File: src/rtl/sweep_ctrl_if.sv
// Bundles the sweep controller's request, bound, feedback and status signals.
// The master side is whoever owns start/stop/bounds and the counter's count;
// the slave side is sweep_ctrl itself.
interface sweep_ctrl_if #(
    parameter int WIDTH   = 4,
    parameter int DWELL_W = 4,
    parameter int SWEEP_W = 4
);
    logic               start;
    logic               stop;
    logic [WIDTH-1:0]   lo;
    logic [WIDTH-1:0]   hi;
    logic [DWELL_W-1:0] dwell;
    logic [SWEEP_W-1:0] n_sweeps;
    logic [WIDTH-1:0]   count;
    logic               en;
    logic               dir;
    logic               busy;
    logic               done;
    logic               err;
    logic [SWEEP_W-1:0] sweep_cnt;

    modport master (
        output start, stop, lo, hi, dwell, n_sweeps, count,
        input  en, dir, busy, done, err, sweep_cnt
    );

    modport slave (
        input  start, stop, lo, hi, dwell, n_sweeps, count,
        output en, dir, busy, done, err, sweep_cnt
    );
endinterface

File: src/rtl/sweep_ctrl.sv
// Triangle-sweep sequencer for an external up/down counter.
//
//   state      | meaning
//   -----------+-----------------------------------------------------------
//   IDLE       | waiting for start; rejects start when lo >= hi
//   SEEK       | walking the counter to lo (direction held in seek_dn_q)
//   UP         | climbing lo -> hi
//   DWELL_HI   | holding at hi for dwell+1 cycles
//   DOWN       | descending hi -> lo; completes one sweep
//   DWELL_LO   | holding at lo for dwell+1 cycles; decides repeat or finish
//   DONE       | one-cycle completion pulse
//
// The counter moves on the same edge that samples en=1, so every exit
// compare looks one step ahead (lo-1, hi-1, lo+1) to land exactly on a bound.
module sweep_ctrl #(
    parameter int WIDTH   = 4,
    parameter int DWELL_W = 4,
    parameter int SWEEP_W = 4
) (
    input logic         clk,
    input logic         rst,
    sweep_ctrl_if.slave sif
);

    typedef enum logic [2:0] {
        S_IDLE, S_SEEK, S_UP, S_DWELL_HI, S_DOWN, S_DWELL_LO, S_DONE
    } state_t;

    state_t             state_q, state_d;
    logic               seek_dn_q, seek_dn_d;
    logic [WIDTH-1:0]   lo_q, lo_d;
    logic [WIDTH-1:0]   hi_q, hi_d;
    logic [DWELL_W-1:0] dwell_q, dwell_d;
    logic [SWEEP_W-1:0] nsw_q, nsw_d;
    logic [DWELL_W-1:0] timer_q, timer_d;
    logic [SWEEP_W-1:0] sweep_q, sweep_d;
    logic               err_q, err_d;

    // State, latched configuration, dwell timer and sweep counter registers.
    always_ff @(posedge clk or negedge rst) begin
        if (!rst) begin
            state_q   <= S_IDLE;
            seek_dn_q <= 1'b0;
            lo_q      <= '0;
            hi_q      <= '0;
            dwell_q   <= '0;
            nsw_q     <= '0;
            timer_q   <= '0;
            sweep_q   <= '0;
            err_q     <= 1'b0;
        end else begin
            state_q   <= state_d;
            seek_dn_q <= seek_dn_d;
            lo_q      <= lo_d;
            hi_q      <= hi_d;
            dwell_q   <= dwell_d;
            nsw_q     <= nsw_d;
            timer_q   <= timer_d;
            sweep_q   <= sweep_d;
            err_q     <= err_d;
        end
    end

    // Next-state logic; stop pre-empts every non-idle state.
    always_comb begin
        state_d   = state_q;
        seek_dn_d = seek_dn_q;
        lo_d      = lo_q;
        hi_d      = hi_q;
        dwell_d   = dwell_q;
        nsw_d     = nsw_q;
        timer_d   = timer_q;
        sweep_d   = sweep_q;
        err_d     = 1'b0;

        if (state_q == S_IDLE) begin
            if (sif.start && !sif.stop) begin
                if (sif.lo >= sif.hi) begin
                    err_d = 1'b1;
                end else begin
                    lo_d    = sif.lo;
                    hi_d    = sif.hi;
                    dwell_d = sif.dwell;
                    nsw_d   = sif.n_sweeps;
                    sweep_d = '0;
                    if (sif.count == sif.lo) begin
                        state_d = S_UP;
                    end else begin
                        state_d   = S_SEEK;
                        seek_dn_d = (sif.count > sif.lo);
                    end
                end
            end
        end else if (sif.stop) begin
            state_d = S_IDLE;
        end else begin
            case (state_q)
                S_SEEK: begin
                    // Arriving at lo from above counts as the end of a descent.
                    if (!seek_dn_q && sif.count == lo_q - WIDTH'(1)) begin
                        state_d = S_UP;
                    end else if (seek_dn_q && sif.count == lo_q + WIDTH'(1)) begin
                        state_d = S_DWELL_LO;
                        timer_d = dwell_q;
                    end
                end
                S_UP: begin
                    if (sif.count == hi_q - WIDTH'(1)) begin
                        state_d = S_DWELL_HI;
                        timer_d = dwell_q;
                    end
                end
                S_DWELL_HI: begin
                    if (timer_q == '0) state_d = S_DOWN;
                    else               timer_d = timer_q - DWELL_W'(1);
                end
                S_DOWN: begin
                    if (sif.count == lo_q + WIDTH'(1)) begin
                        state_d = S_DWELL_LO;
                        timer_d = dwell_q;
                        sweep_d = sweep_q + SWEEP_W'(1);
                    end
                end
                S_DWELL_LO: begin
                    if (timer_q != '0)                         timer_d = timer_q - DWELL_W'(1);
                    else if (nsw_q != '0 && sweep_q == nsw_q)  state_d = S_DONE;
                    else                                       state_d = S_UP;
                end
                S_DONE:  state_d = S_IDLE;
                default: state_d = S_IDLE;
            endcase
        end
    end

    assign sif.en        = (state_q == S_SEEK) || (state_q == S_UP) || (state_q == S_DOWN);
    assign sif.dir       = (state_q == S_DOWN) || ((state_q == S_SEEK) && seek_dn_q);
    assign sif.busy      = (state_q != S_IDLE);
    assign sif.done      = (state_q == S_DONE);
    assign sif.err       = err_q;
    assign sif.sweep_cnt = sweep_q;

endmodule
File: src/flat_wrapper.sv
// flat-port wrapper written by rule: the top's interface ports become plain ports
module sweep_ctrl_flat 
#(
    parameter int WIDTH   = 4,
    parameter int DWELL_W = 4,
    parameter int SWEEP_W = 4
)
  (clk, rst, sif_start, sif_stop, sif_lo, sif_hi, sif_dwell, sif_n_sweeps, sif_count, sif_en, sif_dir, sif_busy, sif_done, sif_err, sif_sweep_cnt);
  sweep_ctrl_if #(.WIDTH(WIDTH), .DWELL_W(DWELL_W), .SWEEP_W(SWEEP_W)) sif_i ();
  input logic clk;
  input logic rst;
  input wire logic [$bits(sif_i.start)-1:0] sif_start;
  input wire logic [$bits(sif_i.stop)-1:0] sif_stop;
  input wire logic [$bits(sif_i.lo)-1:0] sif_lo;
  input wire logic [$bits(sif_i.hi)-1:0] sif_hi;
  input wire logic [$bits(sif_i.dwell)-1:0] sif_dwell;
  input wire logic [$bits(sif_i.n_sweeps)-1:0] sif_n_sweeps;
  input wire logic [$bits(sif_i.count)-1:0] sif_count;
  output wire logic [$bits(sif_i.en)-1:0] sif_en;
  output wire logic [$bits(sif_i.dir)-1:0] sif_dir;
  output wire logic [$bits(sif_i.busy)-1:0] sif_busy;
  output wire logic [$bits(sif_i.done)-1:0] sif_done;
  output wire logic [$bits(sif_i.err)-1:0] sif_err;
  output wire logic [$bits(sif_i.sweep_cnt)-1:0] sif_sweep_cnt;
  assign sif_i.start = sif_start;
  assign sif_i.stop = sif_stop;
  assign sif_i.lo = sif_lo;
  assign sif_i.hi = sif_hi;
  assign sif_i.dwell = sif_dwell;
  assign sif_i.n_sweeps = sif_n_sweeps;
  assign sif_i.count = sif_count;
  assign sif_en = sif_i.en;
  assign sif_dir = sif_i.dir;
  assign sif_busy = sif_i.busy;
  assign sif_done = sif_i.done;
  assign sif_err = sif_i.err;
  assign sif_sweep_cnt = sif_i.sweep_cnt;
  sweep_ctrl #(.WIDTH(WIDTH), .DWELL_W(DWELL_W), .SWEEP_W(SWEEP_W)) u_core (.clk(clk), .rst(rst), .sif(sif_i));
endmodule
File: config.mk
export PLATFORM = ihp-sg13g2
export DESIGN_NAME = sweep_ctrl_flat
export DESIGN_NICKNAME = d
export VERILOG_FILES = /design/src/rtl/sweep_ctrl_if.sv /design/src/rtl/sweep_ctrl.sv /design/src/flat_wrapper.sv
export SDC_FILE = /design/constraint.sdc
export NUM_CORES = 1
export LEC_CHECK = 0
export BUFFER_PORTS_ARGS = -buffer_cell sg13g2_buf_2
export CAP_MARGIN = 25
export CORE_ASPECT_RATIO = 0.75
export CORE_MARGIN = 25
export CORE_UTILIZATION = 55
export CTS_BUF_LIST = sg13g2_buf_4 sg13g2_buf_8 sg13g2_buf_16
export CTS_CLUSTER_DIAMETER = 120
export CTS_CLUSTER_SIZE = 5
export DETAILED_ROUTE_END_ITERATION = 7
export GPL_TIMING_DRIVEN = 1
export PLACE_DENSITY = 0.78
export SKIP_LAST_GASP = 1
export SYNTH_ARGS = -nofsm -noshare
export SYNTH_HDL_FRONTEND = slang
export SYNTH_SLANG_ARGS = --single-unit
File: constraint.sdc
create_clock -name clk -period 1.6 [get_ports clk]
set_input_delay 0.08 -clock clk [delete_from_list [all_inputs] [get_ports clk]]
set_output_delay 0.08 -clock clk [all_outputs]
set_load 0.03 [all_outputs]
==> results of run 1 <==
## placed cells by master, fill, tap and decap left out, drive strengths merged, types with 8 or more instances in the layout
cell    count
mux2       26
nor3       11
buf        58
xor2        8
nand2b     19
nand3      12
and2        9
inv        15
o21ai      22
dfrbpq     29
nor2       10
nand2       9
nor2b       9
a21oi       9
## area by class of cell
type                            instances  area [µm²]  area share
Sequential cell                        29        1420       0.344
Inverter                               12        65.3      0.0158
Clock buffer                            9         131      0.0316
Clock inverter                          3        16.3     0.00395
Timing Repair Buffer                   49         428       0.104
Multi-Input combinational cell        184        2070       0.502
## metrics by stage
| step | hold WS (ns) | std cells | worst slack [ns] |
|---|---|---|---|
| final | 0.0459 | 286 | 0.0967 |
| after global placement | 0.272 | 274 | 0.200 |
| after detailed placement | 0.273 | 274 | 0.136 |
| after CTS | 0.0334 | 286 | 0.125 |
| after floorplan | 0.177 | 234 | 0.228 |
| after global routing | 0.0198 | 286 | -0.00132 |
## layer usage
layer   global-route usage  routed length, µm  share of wire
Metal2               0.156               3980           0.54
Metal4             0.00163                217          0.029
Metal3              0.0930               3170           0.43
Metal5                   0                  0              0
## registers in the layout, indices dropped and copies added (netlist names)
signal                count
u_core.sif.err            1
u_core.dwell_q            4
u_core.timer_q            4
u_core.nsw_q              4
u_core.seek_dn_q          1
u_core.lo_q               4
u_core.sif.sweep_cnt      4
u_core.hi_q               4
u_core.state_q            3
## path summary, 6_finish.rpt
path	start	end	slack, ns
min reg2reg	u_core.timer_q[3]	u_core.timer_q[3]	0.31
max	u_core.lo_q[1]	u_core.timer_q[0]	0.1
max in group asynchronous	rst	u_core.lo_q[3]	1.20
min in group asynchronous	rst	u_core.timer_q[2]	0.10
min	sif_dwell[3]	u_core.dwell_q[3]	0.05
max reg2reg	u_core.lo_q[1]	u_core.timer_q[0]	0.1
## cells by family (layout without fill, tap and decap cells)
family | Yosys count | in the layout
AO/OA/AOI/OAI | 44 | 44
flip-flops | 29 | 29
multiplexers | 26 | 26
buffers and inverters | 21 | 73
AND/OR/NAND/NOR | 99 | 99
XOR/XNOR | 15 | 15
## where the power goes
group          switching [mW]  internal [mW]
logic                   0.662          0.632
registers               0.206           1.40
clock network           0.181          0.211
## worst max-delay path: stages, from the launching register on
cell and delay, ns:
dfrbpq_1 0.24, xor2_1 0.17, mux2_2 0.25, or3_1 0.16, o21ai_1 0.21, buf_1 0.15, and2_1 0.13, a22oi_1 0.07
==> impl_results.md, run 1 <==
- Antenna cells: 0
- Area leader, netlist: dfrbpq_1
- CP Max Fanout: 7
- Hold path cells: 2
- TritonCTS clock tree: built
- Ports: 33
- Share of cells above drive strength 1: 0.171
- # rows: 18
- Total track usage: 0.0603
- Largest family of logic cells by synthesized area: simple AND/OR/NAND/NOR gates
- R2R depth: 7
- Slew HR: 0.877
- Max_cap viols: 0
- Initial Utilization: 0.575
- Final hold violations: 0
- Synthesized area: 3650 µm²
- Initial DRC count: slightly below 100
- CTS resizes: 0
- Worst-Skew Late Latency: between 0.2 and 0.25 ns
- Tmin final: about 1.5 ns
- Total power: roughly 3.3 mW
- Tcrit/Tclk final: 0.940
- Power Dens Cells: approximately 800 nW/µm²
- Setup Crit Path Kind: reg2reg
- Maximum vdd drop: slightly above 5 mV
- Number of global-route vias before repair: ~1900
- Synth Area per Inst: roughly 16 µm²
- Fin area: just over 4000 µm²
- Tap Count: 0
- Fin. max-slew vios: 0
- Hold Buf Count CTS: 0
- Initial antenna violation count: 0
- Critical Path Sink Type: register
- Post-CTS Setup Inserts: 0
- Fmax: approximately 0.67 GHz
- Final core utilization: 0.653
- Post-synthesis cell type count: 31
- Core ar.: 6340 µm²
- Clock root buffer: buf_4
- Top-area cell type share of the netlist area: 0.390
- Worst Path Required: ~1.7 ns
- Clock sink count: 29
- TritonCTS Buffers: 9
- Via-per-instance ratio: around 6.3
- Layout fillers: between 300 and 400
- Critical Path Start Type: register
- Die Span X: approximately 140 µm
- Max H-tree Level: 3
- XOR/XNOR Fraction of Synth Area: 0.0597
- Crit path DAT: between 1.5 and 2 ns
- Status: finished, final reports clean
- Leakage: between 150 and 200 nW
- Layout Nets: ~310
- Synth area leaders: dfrbpq_1 39%, mux2_1 12%, o21ai_1 5.5%, nand2b_1 4.7%, xor2_1 3.2%
- TritonRoute pass-1 iters: 4
- Drt total wl: ~7400 µm
- Setup Skew: about 0.0073 ns
- Most frequent cell after synthesis: dfrbpq_1
- Remaining DRCs: 0
- Post-synthesis mux area share: 0.130
- Compound-Gate Fraction of Synth Area: 0.120
- Area Growth Syn to Fin: 13.4%
- HPWL after detailed placement: 5770 µm
- PortBufs: 32
- Fin Setup TNS: 0 ns
- First-pass GRT wire length: ~12000 µm
- Yosys warning count: 1
- Sequential fraction of the synthesis area: 0.390
- Clock buffer depth: 2
- Synth top cells by count: 29 x dfrbpq_1, 24 x mux2_1, 22 x o21ai_1, 19 x nand2b_1
- Unrepaired setup endpoints after global routing: yes
- DIE AREA: between 15000 and 20000 µm²
- Synthesized Nets: about 260
- Mapped Cells: about 230
- Largest net degree at the start of global routing: 9
- Max-fanout violation count: 0
- Synth Flop Type: dfrbpq_1
- Via count: roughly 1800
- Setup-failing EPs final: 0
- Total gr overflow: 0
- Placed Instance Area: 3980 µm²
- Worst Tran Pin Value: between 0.3 and 0.4 ns
- Worst min path class: in2reg
- Post-synthesis simple-gate area fraction: 0.255
- GPL Wtd Cong: around 0.47
- WL per Instance: ~26 µm
- #FFs+latches synth: 29
- Die height: 121 µm
- Clk slew on worst S/H paths: about 0.04 ns
- Routed Antenna Nets: 0
(Power assumes the default switching activity.)
==> inputs of run 2 (changes only) <==
- ABC_AREA: not set -> 1
- PLACE_DENSITY: 0.78 -> 0.79
- SKIP_LAST_GASP: 1 -> not set
==> impl_results.md, run 2 <==
- Synthesized Nets: 277 (+7.4%)
- HPWL after detailed placement: 5270 µm (-8.7%)
- Total track usage: 0.0557 (-0.00462)
- Logic pwr share: 0.394 (about the same)
- Worst Path Required: 1.70 ns (about the same)
- Most frequent cell after synthesis: nand2_1
- Max_cap viols: 0 (unchanged)
- TritonRoute pass-1 iters: 4 (unchanged)
- Slowest CP cell: dfrbpq_1
- Clock root buffer: buf_4
- #FFs+latches synth: 29 (unchanged)
- Area Growth Syn to Fin: 12.6%
- Area leader, netlist: dfrbpq_1
- Critical Path Sink Type: register
- Setup Crit Path Kind: reg2reg
- Setup Skew: 0.00719 ns (-0.000130 ns)
- Synth Flop Type: dfrbpq_1
- Initial DRC count: 59 (-40%)
- R2R depth: 9 (+2)
- Synth top cells by count: 58 x nand2_1, 29 x dfrbpq_1, 25 x inv_1, 24 x nor2_1, 23 x o21ai_1
- Synth Area per Inst: 13.7 µm² (-12%)
- Yosys warning count: 1 (unchanged)
- Final WS setup: 0.263 ns (+0.166 ns)
- Grt peak-use layer: Metal2
- Synthesized area: 3470 µm² (-4.7%)
- Share of cells above drive strength 1: 0.216 (+0.0446)
- Leakage: 141 nW (-12%)
- Switch share: 0.339 (+0.0207)
- Tap Count: 0 (unchanged)
- GPL Wtd Cong: 0.477 (+1.6%)
- Maximum vdd drop: 4.91 mV (-4.9%)
- Total gr overflow: 0 (unchanged)
- Max incr delay on CP: 0.25 ns (about the same)
- Layout Nets: 324 (+4.9%)
- Status: finished, final reports clean
- Post-synthesis cell type count: 27 (-13%)
- Initial Utilization: 0.593 (+0.0176)
- Final hold violations: 0 (unchanged)
- PortBufs: 32 (unchanged)
- Slew HR: 0.898 (+0.0206)
- Via count: 1661 (-8.2%)
- Via-per-instance ratio: 5.52 (-13%)
- WL per Instance: 21.2 µm (-18%)
- CTS resizes: 0 (unchanged)
- Hold path cells: 3 (+1)
- Post-CTS Setup Inserts: 0 (unchanged)
- DIE AREA: 16800 µm² (-2.9%)
- Core ar.: 5860 µm² (-7.5%)
- Unrepaired setup endpoints after global routing: no
- Pint: 2.22 mW (-1.2%)
- Tmin final: 1.34 ns (-0.166 ns)
- Largest net degree at the start of global routing: 9 (unchanged)
- Clock power share: 0.115 (-0.004)
- Remaining DRCs: 0 (unchanged)
- Die height: 119 µm (-1.4%)
- Worst Tran Pin Value: 0.256 ns (-0.0518 ns)
- # rows: 17 (-1)
- CP Max Fanout: 8 (+1)
- Antenna cells: 0 (unchanged)
- GR Util Metal3: 0.0954 (+0.00241)
- Setup-failing EPs final: 0 (unchanged)
- Fin Setup TNS: 0 ns (unchanged)
- DP Worst Slack: 0.257 ns (+0.122 ns)
- Power Dens Cells: 858 nW/µm² (+7.7%)
- GR Util Metal2: 0.131 (-0.0247)
- Initial antenna violation count: 0 (unchanged)
- Ports: 33 (unchanged)
- Max-fanout violation count: 0 (unchanged)
- Total power: 3.36 mW (+1.9%)
- Worst min path class: in2reg
- Max H-tree Level: 3 (unchanged)
- Reg power frac: 0.491 (+0.003)
- Die Span X: 142 µm (-1.5%)
- Sequential fraction of the synthesis area: 0.409 (+0.0191)
- Switching pwr: 1.14 mW (+8.5%)
- Fmax: 0.748 GHz (+12%)
- Synth area leaders: dfrbpq_1 41%, nand2_1 12%, o21ai_1 6.0%, xnor2_1 5.8%, nor2_1 5.0%
- Crit path DAT: 1.43 ns (-0.16 ns)
- Hold Buf Count CTS: 0 (unchanged)
- Drt total wl: 6390 µm (-13%)
- Routed Antenna Nets: 0 (unchanged)
- Clock sink count: 29 (unchanged)
- Clk slew on worst S/H paths: 0.04 ns (about the same)
- Critical path, cell by cell: nor3_2 -> inv_1 -> nor2_2 -> buf_8 -> inv_4 -> nand2_2 -> nand3_1 -> nand2_1 -> nor2_1
- Fin. max-slew vios: 0 (unchanged)
- TritonCTS clock tree: built
- Worst-Skew Late Latency: 0.21 ns (about the same)
- Number of global-route vias before repair: 1814 (-5.4%)
- Most common cell after layout, fill and taps aside: nand2_1
- Grt Metal4 use: 0 (-0.00163)
- TritonCTS Buffers: 9 (unchanged)
- First-pass GRT wire length: 10600 µm (-11%)
- Most frequent cells in the layout: 58 x nand2_1, 34 x buf_2, 29 x dfrbpq_1, 28 x inv_1, 24 x nor2_1
- Tcrit/Tclk final: 0.836 (-0.104)
- Mapped Cells: 253 (+8.1%)
- Critical Path Start Type: register
- Clock buffer depth: 2 (unchanged)
- Top-area cell type share of the netlist area: 0.409 (+0.0191)
[run 2: power groups by stage]
stage	Clock (mW)	Sequential, mW	Combinational, mW
after floorplan	0	1.66	0.983
after detailed placement	0	1.66	1.31
after global routing	0.422	1.68	1.50
after global placement	0	1.65	1.30
after CTS	0.391	1.65	1.32
final	0.387	1.65	1.32
[run 2: cells by family (layout without fill, tap and decap cells)]
| kind of cell | Yosys count | count (layout) | synth area share |
|---|---|---|---|
| and+or+nand+nor | 128 | 128 | 0.304 |
| AOI/OAI and AO/OA | 40 | 40 | 0.112 |
| buffers and inverters | 34 | 82 | 0.0752 |
| DFF | 29 | 29 | 0.409 |
| xor gates and xnor gates | 15 | 15 | 0.0627 |
| muxes | 7 | 7 | 0.0366 |
[run 2: area by class of cell]
class | instances | area, µm²
fill | 310 | 1950
multi-input combinational | 190 | 1790
sequential | 29 | 1420
timing repair buffer | 39 | 361
inverter | 31 | 191
clock buffer | 9 | 131
clock inverter | 3 | 16.3
[run 2: critical path: cells and delay by family, from the launching register on]
family	cells	cell delay, ns
buffers and inverters	3	0.34
DFF	1	0.25
and+or+nand+nor	6	0.63
[run 2: metal layers]
metal   wire (µm)  part of all wire  up-vias
Metal5          0                 0        -
Metal4         40            0.0063        0
Metal3       2980              0.47       12
Metal2       3370              0.53      718
Metal1          -                 -      931
[run 2: per-stage QoR]
stage / cells / cell area, µm² / hold slack [ns] / util
after CTS: 301 / 3910 / 0.0276 / 0.667
after floorplan: 253 / 3470 / 0.177 / -
after global routing: 301 / 3910 / 0.0260 / 0.667
final: 301 / 3910 / 0.0356 / 0.667
after detailed placement: 289 / 3760 / 0.248 / 0.642
after global placement: 289 / 3760 / 0.247 / 0.642
[run 2: final timing paths]
| kind | startpoint | end | slack [ns] |
|---|---|---|---|
| setup / recovery | u_core.state_q[0] | u_core.sif.sweep_cnt[2] | 0.26 |
| hold / removal | sif_dwell[1] | u_core.dwell_q[1] | 0.04 |
| setup reg to reg | u_core.state_q[0] | u_core.sif.sweep_cnt[2] | 0.26 |
| hold reg to reg | u_core.timer_q[2] | u_core.timer_q[2] | 0.30 |
| max in group asynchronous | rst | u_core.dwell_q[3] | 1.08 |
| min in group asynchronous | rst | u_core.hi_q[3] | 0.09 |
==> inputs of run 3 (changes only) <==
- ABC_AREA: 1 -> 0
- PLACE_DENSITY: 0.79 -> 0.78
- clock period: 1.6 -> 1.25 ns (I/O delays scaled with it)
==> impl_results.md, run 3 (same netlist as run 1, synthesis figures left out) <==
- Status: complete, but fails checks
- Failing checks: negative setup slack
- Total gr overflow: 0 (unchanged)
- Worst-Skew Late Latency: 0.22 ns (about the same)
- Worst Tran Pin Value: 0.270 ns (+0.0138 ns)
- Switching pwr: 1.51 mW (+33%)
- Placed insts: 309 (+6.9%)
- Layout Nets: 357 (+10%)
- WL per Instance: 23.7 µm (+12%)
- R2R depth: 8 (-1)
- Final hold violations: 0 (unchanged)
- Clock root buffer: buf_4
- Core ar.: 6340 µm² (+8.1%)
- Most frequent cells in the layout: 52 x buf_1, 37 x buf_2, 26 x dfrbpq_1, 24 x mux2_1, 22 x o21ai_1
- TritonCTS Buffers: 9 (unchanged)
- Worst r2r dst: u_core.timer_q[2]
- Setup-failing EPs final: 11 (+11)
- Die Span X: 144 µm (+1.6%)
- Register Area: 1430 µm² (+0.38%)
- Max incr delay on CP: 0.23 ns (-0.02 ns)
- Fmax: 0.725 GHz (-3.1%)
- Leakage: 135 nW (-4.2%)
- Worst min path class: in2reg
- Critical Path Start Type: register
- Switch share: 0.318 (-0.0209)
- Hold path cells: 2 (-1)
- Area Growth Syn to Fin: 27.9%
- Hold_sp: sif_n_sweeps[3]
- Power Dens Cells: 1020 nW/µm² (+18%)
- Ports: 33 (unchanged)
- Finished Layout Cells: 338 (+12%)
- Critical path, cell by cell: buf_8 -> and2_1 -> nor3_1 -> a221oi_1 -> o21ai_1 -> buf_2 -> a21oi_2 -> or4_1
- Remaining DRCs: 0 (unchanged)
- Drt total wl: 8010 µm (+25%)
- Critical Path Sink Type: register
- Total track usage: 0.0603 (+0.00456)
- Maximum vdd drop: 9.85 mV (+100%)
- Largest net degree at the start of global routing: 9 (unchanged)
- Worst Hold End: u_core.nsw_q[3]
- Slowest CP cell: o21ai_1
- Layout fillers: 291 (-6.1%)
- TritonCTS clock tree: built
- Logic pwr share: 0.466 (+0.072)
- DIE AREA: 17400 µm² (+3.0%)
- Clock buffer depth: 2 (unchanged)
- Tcrit/Tclk final: 1.10 (+0.268)
- Setup Skew: 0.00443 ns (-0.00275 ns)
- Max H-tree Level: 3 (unchanged)
- Clock power share: 0.108 (-0.007)
- Clock sink count: 29 (unchanged)
- Fin. max-slew vios: 0 (unchanged)
- Hold Buf Count CTS: 0 (unchanged)
- Unrepaired setup endpoints after global routing: yes
- Antenna cells: 0 (unchanged)
- Clk slew on worst S/H paths: 0.04 ns (about the same)
- PortBufs: 32 (unchanged)
- Tap Count: 0 (unchanged)
- Reg-to-reg startpoint: u_core.lo_q[1]
- Via-per-instance ratio: 5.92 (+7.2%)
- HPWL after detailed placement: 6150 µm (+17%)
- # rows: 18 (+1)
- Reg-to-reg slack, setup: -0.13 ns (-0.39 ns)
- CP Max Fanout: 5 (-3)
- Tmin final: 1.38 ns (+0.0423 ns)
- Most common cell after layout, fill and taps aside: buf_1
- Initial antenna violation count: 0 (unchanged)
- Max_cap viols: 0 (unchanged)
- TritonRoute pass-1 iters: 4 (unchanged)
- Pint: 3.23 mW (+46%)
- Reg power frac: 0.425 (-0.066)
- Area of the multi-input gates: 2140 µm² (+19%)
- Number of global-route vias before repair: 1953 (+7.7%)
- GPL Wtd Cong: 0.478 (+0.19%)
- Share of cells above drive strength 1: 0.219 (+0.00299)
- Initial Utilization: 0.575 (-0.0176)
- Worst Path Required: 1.35 ns (-0.35 ns)
- Setup Crit Path Kind: reg2reg
- Final WS setup: -0.129 ns (-0.392 ns)
- Die height: 121 µm (+1.4%)
- Crit path DAT: 1.48 ns (+0.05 ns)
- Routed Antenna Nets: 0 (unchanged)
- DP Worst Slack: -0.146 ns (-0.404 ns)
- Via count: 2000 (+20%)
- Slew HR: 0.892 (-0.00549)
- Max-fanout violation count: 0 (unchanged)
- First-pass GRT wire length: 11800 µm (+12%)
- Initial DRC count: 184 (+210%)
[run 3: timing repair]
item	in CTS	in global routing
resized for setup	9	15
setup endpoints to repair	11	28
gates cloned	0	0
pin swaps	16	22
setup buffers	8	5
[run 3: stage by stage]
stage	setup TNS (ns)	utilization	power [mW]	cell area (µm²)	hold slack, ns
CTS	-0.373	0.717	4.54	4540	0.0228
global route	-2.12	0.736	5.04	4660	0.0132
floorplan	-0.125	-	3.28	3650	0.160
global placement	-0.244	0.670	3.84	4250	0.255
detailed placement	-0.670	0.670	3.90	4250	0.256
finish	-1.09	0.736	4.74	4660	0.0327
[run 3: cell type report]
| cell class | count | area share |
|---|---|---|
| clock buffers | 9 | 0.0280 |
| clock inverters | 7 | 0.00817 |
| inverters | 12 | 0.0140 |
| multi-input cells | 184 | 0.458 |
| flip-flops and latches | 29 | 0.306 |
| repair buffers | 97 | 0.186 |
[run 3: power by group through the flow]
stage          Clock (mW)  Sequential [mW]  Combinational, mW
6_report            0.513             2.02               2.21
5_1_grt             0.568             2.05               2.42
4_1_cts             0.524             2.00               2.02
3_5_place_dp            0             2.01               1.90
3_3_place_gp            0             1.99               1.84
2_1_floorplan           0             1.98               1.30
[run 3: worst max path at each step]
stage               slack (ns)  cells past startpoint      startpoint                 endpoint
floorplan                -0.09                      6  u_core.lo_q[1]        u_core.timer_q[2]
global placement         -0.04                      7  u_core.lo_q[1]        u_core.timer_q[2]
detailed placement       -0.15                      8  u_core.lo_q[1]  u_core.sif.sweep_cnt[3]
CTS                      -0.08                      8  u_core.lo_q[1]        u_core.state_q[1]
global route             -0.23                      9  u_core.lo_q[1]  u_core.sif.sweep_cnt[1]
finish                   -0.13                      8  u_core.lo_q[1]        u_core.timer_q[2]
[run 3: per-layer routing]
metal,global-route usage,routed length (µm),vias up
Metal5,0,0,-
Metal4,0,335,0
Metal3,0.0888,3170,58
Metal2,0.163,4510,890
Metal1,-,-,1052
[run 3: worst max-delay path, delay by kind of cell, from the launching register on]
kind / cells / cell delay [ns]
AO/OA/AOI/OAI: 3 / 0.46
AND/OR/NAND/NOR: 3 / 0.38
buffers and inverters: 2 / 0.23
flip-flops: 1 / 0.20
